## config.mk

```make
export PLATFORM = ihp-sg13g2
export DESIGN_NAME = ram_sync_param
export DESIGN_NICKNAME = d
export VERILOG_FILES = /design/src/rtl/ram_sync_param.sv
export SDC_FILE = /design/constraint.sdc
export NUM_CORES = 1
export LEC_CHECK = 0
export BUFFER_PORTS_ARGS = -buffer_cell sg13g2_buf_2
export CAP_MARGIN = 5
export CORE_ASPECT_RATIO = 1.5
export CORE_MARGIN = 20
export CORE_UTILIZATION = 40
export CTS_CLUSTER_DIAMETER = 100
export DETAILED_ROUTE_END_ITERATION = 16
export SYNTH_ARGS = -nofsm -noshare
export SYNTH_HDL_FRONTEND = slang
export SYNTH_SLANG_ARGS = --single-unit
```

## constraint.sdc

```tcl
create_clock -name Clk -period 2.2 [get_ports Clk]
set_input_delay 0.11 -clock Clk [delete_from_list [all_inputs] [get_ports Clk]]
set_output_delay 0.11 -clock Clk [all_outputs]
set_load 0.1 [all_outputs]
```

## src/rtl/ram_sync_param.sv

```systemverilog
`default_nettype none
// ============================================================================
// ram_sync_param : parametrised single-port RAM, registered read, zero-fill
// Revision       : 1.0
// ============================================================================
module ram_sync_param #(
   parameter int                  DATA_WIDTH = 4,
   parameter int                  ADDR_WIDTH = 4,
   parameter logic [DATA_WIDTH-1:0] INIT_VALUE = '0
) (
   input  logic                  Clk,
   input  logic                  Reset,
   input  logic                  WR,
   input  logic                  RD,
   input  logic [ADDR_WIDTH-1:0] Address,
   input  logic [DATA_WIDTH-1:0] Data,
   input  logic                  Clear,
   output logic [DATA_WIDTH-1:0] Output,
   output logic                  Valid,
   output logic                  Busy,
   output logic                  Dropped
);

   localparam int                  DEPTH       = 2 ** ADDR_WIDTH;
   localparam logic [ADDR_WIDTH-1:0] c_LAST_ADDR = '1;

   typedef enum logic [0:0] {
      ST_FILL = 1'b0,
      ST_IDLE = 1'b1
   } state_t;

   state_t                  state_q, state_d;
   logic [ADDR_WIDTH-1:0]   fill_ptr_q, fill_ptr_d;
   logic [DATA_WIDTH-1:0]   out_q, out_d;
   logic                    valid_q, valid_d;
   logic                    dropped_q, dropped_d;
   logic [DATA_WIDTH-1:0]   mem_q [DEPTH];

   logic                    w_accept;
   logic                    w_mem_we;
   logic [ADDR_WIDTH-1:0]   w_mem_addr;
   logic [DATA_WIDTH-1:0]   w_mem_wdata;

   // A Clear edge in IDLE belongs to the sequencer, so user access is refused.
   assign w_accept = (state_q == ST_IDLE) && !Clear;

   always_comb begin
      state_d     = state_q;
      fill_ptr_d  = fill_ptr_q;
      out_d       = out_q;
      valid_d     = 1'b0;
      dropped_d   = (WR || RD) && !w_accept;
      w_mem_we    = 1'b0;
      w_mem_addr  = Address;
      w_mem_wdata = Data;
      case (state_q)
         ST_FILL: begin
            w_mem_we    = 1'b1;
            w_mem_addr  = fill_ptr_q;
            w_mem_wdata = INIT_VALUE;
            fill_ptr_d  = fill_ptr_q + 1'b1;
            if (fill_ptr_q == c_LAST_ADDR) begin
               state_d = ST_IDLE;
            end
         end
         default: begin
            if (Clear) begin
               state_d    = ST_FILL;
               fill_ptr_d = '0;
            end else begin
               w_mem_we = WR;
               if (RD) begin
                  out_d   = mem_q[Address];
                  valid_d = 1'b1;
               end
            end
         end
      endcase
   end

   always_ff @(posedge Clk) begin
      if (Reset) begin
         state_q    <= ST_FILL;
         fill_ptr_q <= '0;
         out_q      <= '0;
         valid_q    <= 1'b0;
         dropped_q  <= 1'b0;
      end else begin
         state_q    <= state_d;
         fill_ptr_q <= fill_ptr_d;
         out_q      <= out_d;
         valid_q    <= valid_d;
         dropped_q  <= dropped_d;
      end
   end

   // Array has no reset; read-before-write falls out of the registered read.
   always_ff @(posedge Clk) begin
      if (!Reset && w_mem_we) begin
         mem_q[w_mem_addr] <= w_mem_wdata;
      end
   end

   assign Output  = out_q;
   assign Valid   = valid_q;
   assign Busy    = (state_q == ST_FILL) || Reset;
   assign Dropped = dropped_q;

endmodule
`default_nettype wire

```

==> results.toml, run 1 <==
[sta]
fin_tns_setup_ns = 0
finalCritPeriodShare_pct = 72.6
fmax_ghz = 0.626
slew_headroom_pct = 77.8
rsz0062_at_grt = "no"
slew_violations = 0
drv_fanout = 1
period_needed_ns = 1.60
fin_skew_ns = 0.00494
setup_viol = 0
timing_hold_violations_final = 0
max_slew.worst_pin.slew_ns = 0.558

[cells_and_area]
layout_common_cells = "dfrbpq_1, tiehi, mux2_1"
fillers = 884
stdcell_count = 374
antenna_cells = 0
drive_above_1_share_pct = 15.2
area_growth_pct = 20.9
num-nets-final = 384

[synth]
synth_seq_cells = 75
synth-compound-area-share_pct = 2.84
avgSynthCellArea_um2 = 26.2
synthSimpleGateAreaFrac_pct = 9.88
yosys_most_used_dff = "dfrbpq_1"
ys_seq_area_share_pct = 54.4
synth_comb_area_leader = "multiplexers"
synth_mux_area_share_pct = 28.7
synth_area_mm2 = 0.00676
synth_xor_area_share_pct = 0
ys_warn_count = 1
synth_cell_types = 24
syn-instance-count = 258

[setup_path]
cp-end-kind = "flip-flop"
critPathLaunch = "state_q"
r2r_cells = 5
endpoint = "mem_q[3][2]"
path_max_fanout = 8
r2r_start = "state_q"
ff2ff_setup_slack_ns = 0.60
critPathRequiredTime_ns = 2.38
crit_chain = "buf_1, nor2b_1, a22oi_1, nor4_2, mux2_1"
critPathKind = "reg2reg"
cp.depth = 5
cp_num_buf_inv = 1
timing.rr.end = "mem_q[3][2]"
cp_data_arrival_time_ns = 1.77
max_stage_delay_ns = 0.39
crit_family = "simple AND/OR/NAND/NOR gates"
crit_slowest_cell = "nor4_2"
startpoint_type = "flip-flop"

[clock_tree]
post_cts_resized = 0
postCtsSetupBuffers = 0
clk_latency_ns = 0.30
cts_buffers = 17
clock-sinks = 75
cts_max_level = 4
clockBufferDepth = 2
cts_tree = "built"
ctsRootBufferMaster = "buf_8"
cts.clk_slew.worst_paths_ns = 0.03

[floorplanning]
die_h_um = 199
taps = 0
die_area_mm2 = 0.0291
core-area_mm2 = 0.0164
rows = 41
pin_count = 20
die_x_um = 146
start_util_pct = 41.3

[placed_design]
dp_hpwl_um = 8390
routabilityCongestion = 0.474
portBuffers = 19
place_inst = 350

[route]
wl_metal3_um = 4490
drtIter0Drc = 71
routed-via-count = 2218
dr.pass1.iters = 4
ant_nets = 0
dr_wl_metal4_um = 69
wl_um = 11000
drcViolationCount = 0
wl_metal2_um = 6450
avgRoutedWirePerCell_um = 29.4
viasPerCell = 5.93

[power]
p_leak_nw = 564
vdd_ir_drop_max_mv = 3.95
power_density_mw_per_mm2 = 432

[grt]
grt_pass1_vias = 2429
grt-ovfl-total = 0
grt_usage_pct = 5.57
grt_max_degree = 17
antenna_found_initial = 0
grt_pass1_wl_um = 17100

[worst_hold_path]
hold_class = "in2reg"
worstHoldPathCells = 4

[run]
max_cap_viol_count = 0

[outcome]
status = "finished, violations left"
violations = "fanout limit"
-- synth_stat cells (2+ instances only) --
| library cell | number | area [um^2] |
|---|---|---|
| mux2_1 | 65 | 1180 |
| nor2b_2 | 3 | 38.1 |
| nor2b_1 | 4 | 36.3 |
| nor4_2 | 16 | 348 |
| dfrbpq_1 | 75 | 3670 |
| a21oi_1 | 9 | 81.6 |
| buf_8 | 3 | 70.8 |
| nor3_1 | 3 | 27.2 |
| nor2_1 | 7 | 50.8 |
| nand2_1 | 10 | 72.6 |
| buf_2 | 7 | 63.5 |
| and2_1 | 8 | 72.6 |
| mux4_1 | 20 | 762 |
| a22oi_1 | 6 | 65.1 |
| buf_1 | 9 | 65.3 |
| inv_1 | 4 | 21.8 |
| o21ai_1 | 2 | 18.1 |
-- cell families (layout without fill, tap and decap cells) --
family / Yosys count / after routing
AOI/OAI and AO/OA: 19 / 19
buffers and inverters: 25 / 67
DFF: 75 / 75
muxes: 85 / 85
other: 1 / 75
and+or+nand+nor: 53 / 53
-- routing by layer --
layer	up-vias	GRT usage, %	share of wire, %
Metal3	14	8.33	41
Metal2	1008	14.8	59
Metal4	0	0	0.63
Metal5	-	0	0
Metal1	1196	-	-
-- sequential cells by signal, summed over array words and instances, names as in the netlist --
register,flops
mem_q,64
Dropped,1
state_q,1
fill_ptr_q,4
Valid,1
Output,4
-- final cells by class --
cell class / count / area [um^2] / area share [%]
Sequential cell: 75 / 3670 / 45.0
Tie cell: 75 / 544 / 6.66
Multi-Input combinational cell: 157 / 2800 / 34.3
Inverter: 5 / 29.0 / 0.355
Timing Repair Buffer: 40 / 343 / 4.20
Clock inverter: 5 / 27.2 / 0.333
Clock buffer: 17 / 749 / 9.17
-- worst reg2reg max path: stages, from the launching register on --
cell      delay [ns]
dfrbpq_1        0.24
buf_1           0.16
nor2b_1         0.13
a22oi_1         0.31
nor4_2          0.39
mux2_1          0.24
-- metrics by stage --
stage	hold WS (ns)	power, mW	area (um^2)	utilization (%)	setup slack, ns
after floorplan	0.221	1.97	7290	-	1.04
after global placement	0.285	1.99	7360	45.0	0.689
after detailed placement	0.290	1.99	7360	45.0	0.638
after CTS	0.0860	3.55	8170	49.9	0.622
after global routing	0.105	3.62	8170	49.9	0.520
final	0.102	3.53	8170	49.9	0.603
-- worst min-delay path by stage --
stage,endpoint,slack (ns),startpoint
6_report,state_q,0.10,Clear
5_1_grt,state_q,0.10,Clear
4_1_cts,state_q,0.09,Clear
3_5_place_dp,Output[1],0.29,Output[1]
3_3_place_gp,Output[3],0.29,Output[3]
2_1_floorplan,Dropped,0.22,RD
-- timing repair --
action	4_1_cts	5_1_grt
endpoints found under the setup margin	0	0
hold endpoints to repair	1	0
hold buffers	2	0
-- report_power, final --
part,total [mW],internal (mW),switching [mW]
Clock,1.55,1.09,0.455
Combinational,0.126,0.0624,0.0640
Sequential,1.86,1.85,0.00382
No activity file was read; power rests on OpenSTA's default activity.
==> run 2: changes to the inputs <==
Clock period 2.2 ns to 1.3 ns, I/O delays scaled along.
==> run 2 against run 1 <==
The run still ends with fanout limit unresolved. Via count increased by 5.9%. Highest routed layer unchanged. Final area increased by 4.1%. Global-route usage about the same. Die area unchanged. Register-to-register slack got worse by 0.54 ns. Critical endpoint is now mem_q[2][0]. First-iteration DRC count rose by 54%. Largest cell class unchanged.
==> results.toml, run 2 (synthesis gave the netlist of run 1 again) <==
[outcome]
status = "finished, violations left"
violations = "fanout limit"

[setup_path]
crit_family = "buffers and inverters"
critPathRequiredTime_ns = 1.47
max_stage_delay_ns = 0.23
path_max_fanout = 8
startpoint_type = "flip-flop"
crit_slowest_cell = "dfrbpq_1"
cp-end-kind = "flip-flop"
cp_data_arrival_time_ns = 1.41
critPathKind = "reg2reg"
crit_chain = "buf_2, nor2b_1, a22oi_1, buf_4, nor4_2, buf_1, mux2_1"
cp_num_buf_inv = 3

[worst_hold_path]
hold_class = "in2reg"

[clock_tree]
cts_buffers = 17
clock-sinks = 75
cts_max_level = 4
cts_tree = "built"
clockBufferDepth = 2
cts.clk_slew.worst_paths_ns = 0.03
ctsRootBufferMaster = "buf_8"
clk_latency_ns = 0.29

[placed_design]
portBuffers = 19
dp_hpwl_um = 8580
routabilityCongestion = 0.477
preCtsSetupSlack_ns = -0.0370

[sta]
finalCritPeriodShare_pct = 94.9
fmax_ghz = 0.810
slew_headroom_pct = 88.4
hold_slack_ns = 0.0364
timing_hold_violations_final = 0
max_slew.worst_pin.slew_ns = 0.291
period_needed_ns = 1.23
timing.final.ws_setup_ns = 0.0658
drv_fanout = 1
fin_tns_setup_ns = 0
slew_violations = 0
rsz0062_at_grt = "no"
setup_viol = 0
fin_skew_ns = 0.00483

[cells_and_area]
regArea_mm2 = 0.00367
drive_above_1_share_pct = 21.0
fillers = 889
layout_common_cells = "dfrbpq_1, tiehi, mux2_1"
num-nets-final = 410
area_growth_pct = 25.8
multi_input_area_mm2 = 0.00280
antenna_cells = 0
largest_register = "mem_q"
largest_register_ffs = 64

[route]
avgRoutedWirePerCell_um = 28.3
routed-via-count = 2349
drcViolationCount = 0
dr.pass1.iters = 4
drtIter0Drc = 109
wl_um = 11300
viasPerCell = 5.87
ant_nets = 0

[grt]
grt_pass1_vias = 2445
antenna_found_initial = 0
grt-ovfl-total = 0
grt_max_degree = 17
grt_pass1_wl_um = 17100
grt_usage_pct = 5.60

[floorplanning]
die_h_um = 199
rows = 41
core-area_mm2 = 0.0164
taps = 0
die_area_mm2 = 0.0291
pin_count = 20
start_util_pct = 41.3
die_x_um = 146

[power]
p_leak_nw = 545
vdd_ir_drop_max_mv = 11.8
power_density_mw_per_mm2 = 703

[run]
max_cap_viol_count = 0
[run 2: repair_timing]
item,4_1_cts,5_1_grt
setup buffers,3,4
resized for setup,2,6
hold buffers,3,0
setup endpoints to repair,18,63
pin swaps,3,4
endpoints found under the hold margin,2,0
[run 2: path summary, 6_finish.rpt]
path,startpoint,to,slack (ns),cells past startpoint
min reg2reg,Output[2],Output[2],0.29,2
max reg2reg,state_q,mem_q[2][0],0.07,7
min,Clear,state_q,0.04,4
max,state_q,mem_q[2][0],0.07,7
[run 2: per-stage QoR]
step	cells	utilization, %	instance area, um^2	power (mW)
2_1_floorplan	332	-	7290	3.34
3_3_place_gp	368	46.1	7550	3.38
3_5_place_dp	368	46.1	7550	3.38
4_1_cts	396	51.6	8440	6.00
5_1_grt	400	51.9	8500	6.12
6_report	400	51.9	8500	5.98
[run 2: metal layers]
layer   part of all wire [%]  wire [um]  vias up  track usage (%)
Metal5                     0          0        -                0
Metal1                     -          -     1251                -
Metal2                    58       6530     1048             15.2
Metal4                   3.2        357        0            0.224
Metal3                    39       4450       50             7.93
[run 2: final cells by class]
cell class                      count  share of cell area (%)
Sequential cell                    75                    43.2
Multi-Input combinational cell    157                    33.0
Inverter                            5                   0.342
Tie cell                           75                    6.40
Timing Repair Buffer               66                    7.92
Clock buffer                       17                    8.82
Clock inverter                      5                   0.320
[run 2: worst min-delay path, delay by kind of cell]
family	cells	cell delay (ns)
and+or+nand+nor	2	0.10
AOI/OAI and AO/OA	1	0.06
buffers and inverters	1	0.07
[run 2: power breakdown]
| group | switching (mW) | internal, mW |
|---|---|---|
| Clock | 0.753 | 1.85 |
| Sequential | 0.00560 | 3.13 |
| Combinational | 0.112 | 0.121 |
